<file path="src/rtl/lab_input_pkg.sv">
// Shared types and constants for the lab input-conditioning blocks.
package lab_input_pkg;

  // Per-channel debounce FSM states.
  typedef enum logic [1:0] {
    S_LOW       = 2'd0,
    S_PEND_HIGH = 2'd1,
    S_HIGH      = 2'd2,
    S_PEND_LOW  = 2'd3
  } debounce_state_t;

  // 10 ms at 50 MHz.
  localparam int unsigned DEBOUNCE_CYCLES_DEFAULT = 500000;

endpackage : lab_input_pkg

</file>
<file path="src/rtl/debounce_channel.sv">
// Single-bit debouncer: 2-FF synchronizer, qualify-counter FSM and
// registered clean level with one-cycle edge pulses.
module debounce_channel
  import lab_input_pkg::*;
#(
  parameter int unsigned DEBOUNCE_CYCLES = DEBOUNCE_CYCLES_DEFAULT,
  parameter int unsigned CNT_W           = $clog2(DEBOUNCE_CYCLES)
) (
  input  logic clk,
  input  logic reset,
  input  logic sw_raw,
  output logic sw_clean,
  output logic sw_rise,
  output logic sw_fall
);

  localparam logic [CNT_W-1:0] CNT_ZERO = '0;
  localparam logic [CNT_W-1:0] CNT_ONE  = CNT_W'(1);
  localparam logic [CNT_W-1:0] CNT_LAST = CNT_W'(DEBOUNCE_CYCLES - 1);

  logic            sync1_q;
  logic            sync2_q;
  debounce_state_t state_q, state_d;
  logic [CNT_W-1:0] cnt_q, cnt_d;
  logic            clean_q, clean_d;
  logic            rise_q, rise_d;
  logic            fall_q, fall_d;

  // State, counter, synchronizer and output registers.
  always_ff @(posedge clk) begin
    if (reset) begin
      sync1_q <= 1'b0;
      sync2_q <= 1'b0;
      state_q <= S_LOW;
      cnt_q   <= CNT_ZERO;
      clean_q <= 1'b0;
      rise_q  <= 1'b0;
      fall_q  <= 1'b0;
    end else begin
      sync1_q <= sw_raw;
      sync2_q <= sync1_q;
      state_q <= state_d;
      cnt_q   <= cnt_d;
      clean_q <= clean_d;
      rise_q  <= rise_d;
      fall_q  <= fall_d;
    end
  end

  // Next-state logic; pulses only on the commit cycle.
  always_comb begin
    state_d = state_q;
    cnt_d   = cnt_q;
    clean_d = clean_q;
    rise_d  = 1'b0;
    fall_d  = 1'b0;

    unique case (state_q)
      S_LOW: begin
        if (sync2_q) begin
          state_d = S_PEND_HIGH;
          cnt_d   = CNT_ONE;
        end
      end

      S_PEND_HIGH: begin
        if (!sync2_q) begin
          state_d = S_LOW;
          cnt_d   = CNT_ZERO;
        end else if (cnt_q == CNT_LAST) begin
          state_d = S_HIGH;
          cnt_d   = CNT_ZERO;
          clean_d = 1'b1;
          rise_d  = 1'b1;
        end else begin
          cnt_d = cnt_q + CNT_ONE;
        end
      end

      S_HIGH: begin
        if (!sync2_q) begin
          state_d = S_PEND_LOW;
          cnt_d   = CNT_ONE;
        end
      end

      S_PEND_LOW: begin
        if (sync2_q) begin
          state_d = S_HIGH;
          cnt_d   = CNT_ZERO;
        end else if (cnt_q == CNT_LAST) begin
          state_d = S_LOW;
          cnt_d   = CNT_ZERO;
          clean_d = 1'b0;
          fall_d  = 1'b1;
        end else begin
          cnt_d = cnt_q + CNT_ONE;
        end
      end

      default: begin
        state_d = S_LOW;
        cnt_d   = CNT_ZERO;
      end
    endcase
  end

  assign sw_clean = clean_q;
  assign sw_rise  = rise_q;
  assign sw_fall  = fall_q;

endmodule : debounce_channel

</file>
<file path="src/rtl/switch_debouncer.sv">
// Multi-channel switch/pushbutton conditioner: one independent debounce
// channel per raw input bit.
module switch_debouncer
  import lab_input_pkg::*;
#(
  parameter int unsigned WIDTH           = 2,
  parameter int unsigned DEBOUNCE_CYCLES = DEBOUNCE_CYCLES_DEFAULT,
  parameter int unsigned CNT_W           = $clog2(DEBOUNCE_CYCLES)
) (
  input  logic             clk,
  input  logic             reset,
  input  logic [WIDTH-1:0] sw_raw,
  output logic [WIDTH-1:0] sw_clean,
  output logic [WIDTH-1:0] sw_rise,
  output logic [WIDTH-1:0] sw_fall
);

  for (genvar g = 0; g < WIDTH; g++) begin : g_chan
    debounce_channel #(
      .DEBOUNCE_CYCLES (DEBOUNCE_CYCLES),
      .CNT_W           (CNT_W)
    ) u_chan (
      .clk      (clk),
      .reset    (reset),
      .sw_raw   (sw_raw[g]),
      .sw_clean (sw_clean[g]),
      .sw_rise  (sw_rise[g]),
      .sw_fall  (sw_fall[g])
    );
  end

endmodule : switch_debouncer

</file>
<file path="config.mk">
export PLATFORM = ihp-sg13g2
export DESIGN_NAME = switch_debouncer
export DESIGN_NICKNAME = d
export VERILOG_FILES = /design/src/rtl/lab_input_pkg.sv /design/src/rtl/debounce_channel.sv /design/src/rtl/switch_debouncer.sv
export SDC_FILE = /design/constraint.sdc
export NUM_CORES = 1
export LEC_CHECK = 0
export ABC_AREA = 0
export BUFFER_PORTS_ARGS = -buffer_cell sg13g2_buf_2
export CAP_MARGIN = 20
export CORE_AREA = 35 35 136 139
export CTS_CLUSTER_DIAMETER = 50
export DETAILED_ROUTE_END_ITERATION = 16
export DIE_AREA = 0 0 171 174
export PLACE_DENSITY = 0.74
export SYNTH_ARGS = -nofsm -noshare
export SYNTH_HDL_FRONTEND = slang
export SYNTH_SLANG_ARGS = --single-unit
export TNS_END_PERCENT = 50
</file>
<file path="constraint.sdc">
create_clock -name clk -period 1.1 [get_ports clk]
set_input_delay 0.11 -clock clk [delete_from_list [all_inputs] [get_ports clk]]
set_output_delay 0.11 -clock clk [all_outputs]
set_load 0.005 [all_outputs]
</file>
==> run_results.csv, run 1 <==
group,metric,value,unit
cells_and_area,final_util,73.3,%
synthesis,yosys_register_bits,52,
die,nWellTaps,0,
clock_tree,cts_hold_buf,0,
sta,fmax,849,MHz
die,io_pins,10,
status,status,"complete, but fails checks",
worst_setup_path,critPathLaunchType,"flop",
synthesis,synth_compound_area_share,11.2,%
detailed_routing,first_iter_violations,225,
synthesis,synthSimpleGateAreaFrac,32.4,%
grt,grt_max_degree,9,
worst_setup_path,critPathCaptureType,"flop",
clock_tree,cts_made_buffers,9,
sta,finClkSkew,0.00821,ns
synthesis,netlist_area,5400,um2
clock_tree,clk_path_buf_depth,2,
worst_setup_path,worst_ep_arrival_time,1.29,ns
clock_tree,clkLatencyLatePin,0.23,ns
detailed_routing,wl_metal4,423,um
cells_and_area,area_growth,34.5,%
worst_setup_path,worstPathMaxFanout,3,
cells_and_area,final_common_cell,"buf_1",
synthesis,netlist.area_leader.share,47.2,%
worst_setup_path,path_class,"reg2reg",
min_path,hp-class,"in2reg",
power,p_leak,0.206,uW
cells_and_area,nets,543,
power,vdd_ir_drop_max,7050,uV
grt,grt_pass1_wl,17500,um
sta,drv_fanout,0,
detailed_routing,antenna_left,0,
grt,gr-total-overflow,0,
detailed_routing,drcViolationCount,0,
synthesis,avgSynthCellArea,15.0,um2
cells_and_area,layout_common_cells,"92 x buf_1, 52 x tiehi, 39 x buf_2",
sta,fin_crit,1.18,ns
clock_tree,clock-sinks,52,
synthesis,synth.distinct_cells,28,
sta,slew_headroom,90.4,%
cells_and_area,multi_input_area,2710,um2
sta,period_share,107,%
power,power_density,487,nW/um2
detailed_routing,dr_wl_metal3,4870,um
synthesis,synth_top_area_cell,"dfrbpq_1",
sta,hold_viol_final,0,
worst_setup_path,required,1.21,ns
grt,grt_pass1_vias,3058,
die,die_area,29800,um2
synthesis,synth_xor_area_share,2.15,%
synthesis,synthTopCellsByArea,"dfrbpq_1 47%, nand4_1 5.2%, nand3_1 5.0%",
status,violations,"setup timing",
cells_and_area,drive_above_1_share,19.5,%
synthesis,ys_warn_count,1,
die,coreArea,9910,um2
synthesis,ys_seq_area_share,47.2,%
clock_tree,htreeDepth,3,
detailed_routing,wl_per_cell,20.2,um
clock_tree,path_clk_slew,0.05,ns
place,numPortBuffers,9,
sta,setup_viol,29,
synthesis,synthMuxAreaShare,1.34,%
cells_and_area,diodes,0,
cells_and_area,nFillCells,456,
grt,antenna_found_initial,0,
cells_and_area,seqCellArea,2580,um2
die,start_util,54.5,%
die,die_w,171,um
clock_tree,clk_root_buffer_cell,"buf_4",
die,die-height,174,um
detailed_routing,vias_per_cell,5.70,
detailed_routing,wirelength,11000,um
sta,worst_pin_slew,0.241,ns
place,dp_hpwl,7850,um
clock_tree,tritoncts,"built",
die,rows,26,
sta,fin_ws,-0.0777,ns
sta,rsz0062_at_grt,"yes",
detailed_routing,vias,3101,
place,pre_cts_slack,-0.0808,ns
sta,slew_violations,0,
grt,track_usage,4.79,%
synthesis,syn_inst,359,
detailed_routing,wl_metal2,5680,um
place,globalplace.congestion,0.482,
job,maxCapViolCount,0,
synthesis,synth_comb_area_leader,"simple AND/OR/NAND/NOR gates",
detailed_routing,firstDrtPassIters,4,
## state kept, by name (all words and copies together) (netlist names)
name                    count
g_chan.u_chan.sync2_q       2
g_chan.u_chan.cnt_q        38
g_chan.u_chan.state_q       4
g_chan.u_chan.sw_rise       2
g_chan.u_chan.sw_clean      2
g_chan.u_chan.sync1_q       2
g_chan.u_chan.sw_fall       2
## per-layer routing
metal   GRT usage [%]  share of wire [%]  vias to the layer above
Metal5              0                  0                        -
Metal4              0                3.9                        0
Metal3           8.12                 44                       73
Metal2           11.3                 52                     1390
Metal1              -                  -                     1638
## final cells by class
class / count / area share [%]
Clock buffer: 12 / 2.10
Inverter: 21 / 1.57
Multi-Input combinational cell: 260 / 37.3
Sequential cell: 52 / 35.5
Clock inverter: 4 / 0.300
Tie cell: 52 / 5.20
Timing Repair Buffer: 143 / 18.0
## worst max-delay path, cell delays in order (launching register included)
cell	delay (ns)
dfrbpq_1	0.19
and4_2	0.20
and2_1	0.10
nand4_1	0.19
buf_1	0.13
a21oi_2	0.08
mux2_1	0.17
## timing repair
item                       CTS  global route
pin swaps                   27            45
gates resized for setup     23            41
setup endpoints to repair   33            42
setup buffers               19            12
## logic make-up (layout without fill, tap and decap cells)
logic type             after synthesis  in the layout
AO/OA/AOI/OAI                       62             62
XOR/XNOR                             8              8
buffers and inverters               46            180
flip-flops                          52             52
multiplexers                         4              4
other                                1             52
AND/OR/NAND/NOR                    186            186
## where the power goes
| group | internal, uW | switching (uW) |
|---|---|---|
| sequential | 2570 | 9.90 |
| clock | 344 | 423 |
| combinational | 67.2 | 117 |
| total | 2990 | 550 |
## per-stage QoR
| step | cells | hold slack, ns | TNS (ns) | total power, uW | instance area, um2 |
|---|---|---|---|---|---|
| after CTS | 533 | 0.0253 | -0.394 | 3530 | 6960 |
| after floorplan | 410 | 0.200 | -0.310 | 2720 | 5800 |
| final | 544 | 0.0353 | -1.29 | 3540 | 7260 |
| after detailed placement | 498 | 0.255 | -1.16 | 2780 | 6520 |
| after global routing | 544 | 0.0156 | -3.42 | 3640 | 7260 |
| after global placement | 498 | 0.249 | -0.388 | 2770 | 6520 |
## path summary, 6_finish.rpt
path	start	to	slack (ns)	cells past startpoint
setup / recovery	g_chan[0].u_chan.cnt_q[3]	g_chan[0].u_chan.state_q[1]	-0.08	6
hold / removal	sw_raw[0]	g_chan[0].u_chan.sync1_q	0.04	2
setup reg to reg	g_chan[0].u_chan.cnt_q[3]	g_chan[0].u_chan.state_q[1]	-0.08	6
hold reg to reg	g_chan[0].u_chan.sync1_q	g_chan[0].u_chan.sync2_q	0.27	1
## synthesized netlist by cell type
master     n
nand3_1   30
nor2b_1    9
tiehi      1
a21oi_1   28
or2_1      5
nand2_1   21
nor4_1    12
mux2_1     4
nor3_1    15
nor2_1    35
buf_2      2
o21ai_1   21
inv_1     21
and2_1    11
xor2_1     7
and3_1     5
nand3b_1   5
a221oi_1   3
dfrbpq_1  52
buf_4      1
nor4_2     1
buf_1     22
a21o_1     3
and4_1     8
nand4_1   26
xnor2_1    1
a22oi_1    7
nand2b_1   3
Note: power is estimated with default switching activity, not from simulation.
==> run 2, diff against run 1 <==
--- a/config.mk
+++ b/config.mk
@@ -12,6 +12,8 @@
 export CTS_CLUSTER_DIAMETER = 50
 export DETAILED_ROUTE_END_ITERATION = 16
 export DIE_AREA = 0 0 171 174
+export HOLD_SLACK_MARGIN = 0.08
+export MAX_ROUTING_LAYER = Metal4
 export PLACE_DENSITY = 0.74
 export SYNTH_ARGS = -nofsm -noshare
 export SYNTH_HDL_FRONTEND = slang
==> run_results.csv, run 2 (same netlist as run 1, synthesis figures left out) <==
group,metric,value,unit
power,vdd_ir_drop_max,7310,uV
power,p_leak,0.205,uW
sta,setup_viol,29,
status,status,"complete, but fails checks",
worst_setup_path,path_cells,"and4_2, and2_1, nand4_1, buf_1, a21oi_2, mux2_1",
worst_setup_path,critPathCaptureType,"flop",
status,violations,"setup timing",
clock_tree,clkLatencyLatePin,0.23,ns
power,power.internal,2990,uW
die,nWellTaps,0,
worst_setup_path,rr_endpoint,"g_chan[0].u_chan.state_q[1]",
cells_and_area,layout_common_cells,"91 x buf_1, 52 x tiehi, 40 x buf_2",
worst_setup_path,required,1.21,ns
worst_setup_path,worstPathMaxFanout,3,
die,io_pins,10,
sta,slew_violations,0,
worst_setup_path,reg2reg_from,"g_chan[0].u_chan.cnt_q[3]",
detailed_routing,vias_per_cell,5.69,
cells_and_area,reg.largest.list,"g_chan.u_chan.cnt_q x38, g_chan.u_chan.state_q x4",
detailed_routing,vias,3108,
sta,period_share,107,%
detailed_routing,firstDrtPassIters,5,
cells_and_area,top_register,"g_chan.u_chan.cnt_q",
detailed_routing,first_iter_violations,183,
die,die-height,174,um
die,die_area,29800,um2
sta,fmax,849,MHz
clock_tree,clock-sinks,52,
detailed_routing,antenna_left,0,
worst_setup_path,cp_slowest_cell,"and4_2",
job,maxCapViolCount,0,
worst_setup_path,reg2reg_depth,6,
grt,grt_pass1_vias,3071,
detailed_routing,wirelength,11000,um
place,numPortBuffers,9,
power,power_frac_clock,21.7,%
sta,slew_headroom,90.5,%
place,place_area,6520,um2
clock_tree,clk_path_buf_depth,2,
power,seq_power_share,72.9,%
worst_setup_path,critPathLaunchType,"flop",
worst_setup_path,max_stage_delay,0.20,ns
place,dp_hpwl,7850,um
grt,grt_max_degree,9,
clock_tree,cts_made_buffers,9,
worst_setup_path,worst_ep_arrival_time,1.29,ns
sta,rsz0062_at_grt,"yes",
power,netSwitchingPower,553,uW
grt,gr-total-overflow,0,
sta,fin_ws,-0.0785,ns
power,swShare,15.6,%
power,power_density,486,nW/um2
sta,finClkSkew,0.00846,ns
clock_tree,path_clk_slew,0.06,ns
grt,antenna_found_initial,0,
worst_setup_path,regToRegSetupSlack,-0.08,ns
sta,fin_crit,1.18,ns
worst_setup_path,crit_path_start,"g_chan[0].u_chan.cnt_q[3]",
clock_tree,tritoncts,"built",
cells_and_area,nets,545,
place,pre_cts_slack,-0.0808,ns
clock_tree,clk_root_buffer_cell,"buf_4",
cells_and_area,drive_above_1_share,19.6,%
worst_setup_path,path_class,"reg2reg",
worst_setup_path,setup.worst_path.end,"g_chan[0].u_chan.state_q[1]",
cells_and_area,diodes,0,
die,start_util,54.5,%
place,globalplace.congestion,0.592,
detailed_routing,drcViolationCount,0,
clock_tree,htreeDepth,3,
sta,drv_fanout,0,
cells_and_area,finalInstanceArea,7300,um2
min_path,hp-class,"in2reg",
power,combPwrFrac,5.3,%
grt,grt_pass1_wl,17600,um
grt,track_usage,6.63,%
cells_and_area,final_common_cell,"buf_1",
cells_and_area,largest_register_ffs,38,
sta,worst_pin_slew,0.239,ns
sta,hold_viol_final,0,
die,die_w,171,um
min_path,hold_start,"reset",
detailed_routing,wl_per_cell,20.1,um
cells_and_area,area_growth,35.1,%
die,rows,26,
die,coreArea,9910,um2
==> run 2: cell count changes in the layout (fill, tap and decap cells not counted), sizes merged <==
cell / previous run / this run
dlygate4sd3: 0 / 2
==> run 2: per-stage QoR <==
step	cells	hold WS [ns]	TNS, ns	total power, uW	utilization [%]
after floorplan	410	0.200	-0.310	2720	-
after global placement	498	0.249	-0.388	2770	65.8
after detailed placement	498	0.255	-1.16	2780	65.8
after CTS	535	0.168	-0.394	3540	70.6
after global routing	546	0.170	-3.37	3650	73.6
final	546	0.162	-1.30	3540	73.6
==> run 2: routing by layer <==
layer / routed length (um) / vias to the layer above / track usage [%]
Metal1: - / 1642 / -
Metal2: 5740 / 1382 / 11.5
Metal3: 4820 / 84 / 8.08
Metal4: 431 / 0 / 0
Metal5: 0 / - / -
==> run 2: timing repair <==
action,in CTS,in global routing
pin swaps,27,43
resized for setup,23,42
hold endpoints to repair,2,0
setup endpoints to repair,33,42
hold buffers,2,0
setup buffers,19,12
==> run 2: how the worst min path moves through the flow <==
stage                                            end  slack (ns)  cells after the start
after floorplan             g_chan[0].u_chan.sync1_q        0.20                      1
after global placement      g_chan[0].u_chan.sync2_q        0.25                      1
after detailed placement    g_chan[0].u_chan.sync2_q        0.26                      1
after CTS                 g_chan[1].u_chan.cnt_q[13]        0.17                      4
after global routing      g_chan[1].u_chan.cnt_q[13]        0.17                      4
final                     g_chan[1].u_chan.cnt_q[13]        0.16                      4
==> run 2: area by class of cell <==
class	count	area, um2
clock inverter	4	21.8
timing repair buffer	145	1340
tie	52	377
multi-input combinational	260	2710
inverter	21	114
sequential	52	2580
fill	453	2610
clock buffer	12	152
==> run 2: worst max-delay path, delay by kind of cell (launching register included) <==
kind | cells | cell delay, ns
AOI/OAI and AO/OA | 1 | 0.08
and+or+nand+nor | 3 | 0.50
buffers and inverters | 1 | 0.13
muxes | 1 | 0.17
DFF | 1 | 0.19
==> run 2: power by group through the flow <==
stage | Clock [uW] | Combinational, uW | Sequential (uW)
2_1_floorplan | 0 | 97.7 | 2620
6_report | 771 | 188 | 2580
3_3_place_gp | 0 | 152 | 2620
3_5_place_dp | 0 | 157 | 2620
4_1_cts | 787 | 171 | 2580
5_1_grt | 858 | 209 | 2580
==> run 3, diff against run 2 <==
--- a/config.mk
+++ b/config.mk
@@ -14,7 +14,7 @@
 export DIE_AREA = 0 0 171 174
 export HOLD_SLACK_MARGIN = 0.08
 export MAX_ROUTING_LAYER = Metal4
-export PLACE_DENSITY = 0.74
+export PLACE_DENSITY = 0.79
 export SYNTH_ARGS = -nofsm -noshare
 export SYNTH_HDL_FRONTEND = slang
 export SYNTH_SLANG_ARGS = --single-unit
==> run_results.csv, run 3 (same netlist as run 1, synthesis figures left out) <==
group,metric,value,unit
status,status,"complete, but fails checks",
status,violations,"setup timing",
detailed_routing,first_iter_violations,213,
place,dp_hpwl,8070,um
detailed_routing,wirelength,11800,um
sta,rsz0062_at_grt,"yes",
clock_tree,clock-sinks,52,
worst_setup_path,required,1.19,ns
clock_tree,cts_made_buffers,9,
grt,grt_pass1_wl,18200,um
die,coreArea,9910,um2
detailed_routing,drcViolationCount,0,
worst_setup_path,reg2reg_from,"g_chan[0].u_chan.cnt_q[0]",
clock_tree,clk_path_buf_depth,2,
cells_and_area,finalInstanceArea,7290,um2
min_path,hold_depth,3,
place,numPortBuffers,9,
cells_and_area,largest_register_ffs,38,
sta,worst_pin_slew,0.289,ns
sta,slew_headroom,88.5,%
power,swShare,15.7,%
die,nWellTaps,0,
die,rows,26,
worst_setup_path,critPathCaptureType,"flop",
sta,fmax,825,MHz
cells_and_area,nets,546,
worst_setup_path,regToRegSetupSlack,-0.11,ns
clock_tree,tritoncts,"built",
place,pre_cts_slack,-0.141,ns
grt,antenna_found_initial,0,
job,maxCapViolCount,0,
sta,fin_crit,1.21,ns
cells_and_area,area_growth,35.0,%
die,start_util,54.5,%
power,netSwitchingPower,554,uW
die,die_w,171,um
grt,grt_pass1_vias,3046,
power,combPwrFrac,5.1,%
worst_setup_path,worstPathMaxFanout,7,
place,globalplace.congestion,0.599,
min_path,hp-class,"in2reg",
clock_tree,clk_root_buffer_cell,"buf_4",
cells_and_area,diodes,0,
power,power.internal,2980,uW
sta,fin_ws,-0.112,ns
cells_and_area,reg.largest.list,"g_chan.u_chan.cnt_q x38, g_chan.u_chan.state_q x4",
power,power_frac_clock,21.8,%
detailed_routing,wl_per_cell,21.7,um
place,place_area,6540,um2
sta,hold_viol_final,0,
power,p_leak,0.211,uW
cells_and_area,final_util,73.6,%
detailed_routing,vias_per_cell,5.91,
sta,finClkSkew,0.00574,ns
clock_tree,path_clk_slew,0.05,ns
min_path,min_to,"g_chan[1].u_chan.cnt_q[14]",
cells_and_area,nFillCells,408,
cells_and_area,layout_common_cells,"96 x buf_1, 52 x tiehi, 36 x dfrbpq_1",
cells_and_area,layout.cells.non_filler,547,
detailed_routing,antenna_left,0,
die,die_area,29800,um2
sta,drv_fanout,0,
grt,gr-total-overflow,0,
cells_and_area,final_common_cell,"buf_1",
power,seq_power_share,73.1,%
sta,slew_violations,0,
worst_setup_path,worst_ep_arrival_time,1.30,ns
worst_setup_path,path_class,"reg2reg",
min_path,hold_start,"reset",
cells_and_area,multi_input_area,2690,um2
die,die-height,174,um
power,vdd_ir_drop_max,3800,uV
die,io_pins,10,
detailed_routing,firstDrtPassIters,4,
place,place_inst,499,
cells_and_area,seqCellArea,2580,um2
worst_setup_path,critPathLaunchType,"flop",
sta,whs,0.195,ns
clock_tree,clkLatencyLatePin,0.24,ns
sta,setup_viol,33,
cells_and_area,top_register,"g_chan.u_chan.cnt_q",
sta,period_share,110,%
clock_tree,htreeDepth,3,
grt,grt_max_degree,9,
power,power_density,485,nW/um2
worst_setup_path,reg2reg_depth,6,
detailed_routing,vias,3235,
worst_setup_path,rr_endpoint,"g_chan[0].u_chan.cnt_q[16]",
cells_and_area,drive_above_1_share,19.0,%
grt,track_usage,7.00,%
run 3: power groups by stage:
stage / Combinational (uW) / Sequential, uW / Clock, uW
finish: 180 / 2580 / 771
CTS: 166 / 2580 / 790
detailed placement: 157 / 2620 / 0
global route: 201 / 2580 / 861
global placement: 153 / 2620 / 0
floorplan: 97.7 / 2620 / 0
run 3: area by class of cell:
type,instances,share of cell area (%)
Clock inverter,4,0.299
Sequential cell,52,35.3
Timing Repair Buffer,146,18.6
Clock buffer,12,2.09
Inverter,21,1.59
Tie cell,52,5.18
Multi-Input combinational cell,260,36.9
run 3: routing by layer:
layer	routed length, um	GRT usage [%]
Metal5	0	-
Metal4	848	0.204
Metal3	4950	7.96
Metal2	6040	12.6
run 3: through the flow:
step | setup TNS [ns] | power (uW)
2_1_floorplan | -0.310 | 2720
3_3_place_gp | -0.446 | 2770
3_5_place_dp | -1.51 | 2780
4_1_cts | -0.523 | 3540
5_1_grt | -4.34 | 3640
6_report | -1.84 | 3540
run 3: worst max-delay path by stage:
stage                              start                    endpoint  cells past startpoint
3_5_place_dp   g_chan[0].u_chan.cnt_q[3]  g_chan[0].u_chan.cnt_q[10]                      6
5_1_grt        g_chan[0].u_chan.cnt_q[8]  g_chan[0].u_chan.cnt_q[13]                      8
2_1_floorplan  g_chan[1].u_chan.cnt_q[2]  g_chan[1].u_chan.cnt_q[12]                      5
3_3_place_gp   g_chan[1].u_chan.cnt_q[2]  g_chan[1].u_chan.cnt_q[12]                      6
6_report       g_chan[0].u_chan.cnt_q[0]  g_chan[0].u_chan.cnt_q[16]                      6
4_1_cts        g_chan[0].u_chan.cnt_q[0]  g_chan[0].u_chan.cnt_q[13]                      7
run 3: what timing repair did:
action / 4_1_cts / 5_1_grt
setup endpoints to repair: 30 / 43
hold buffers: 2 / 0
resized for setup: 23 / 42
hold endpoints to repair: 2 / 0
pin swaps: 27 / 42
setup buffers: 16 / 17
run 3: worst max-delay path: stages (launching register included):
cell      delay (ns)
dfrbpq_2        0.19
and4_2          0.24
and2_1          0.13
nand4_1         0.17
buf_4           0.16
nand3_1         0.05
nand4_1         0.14
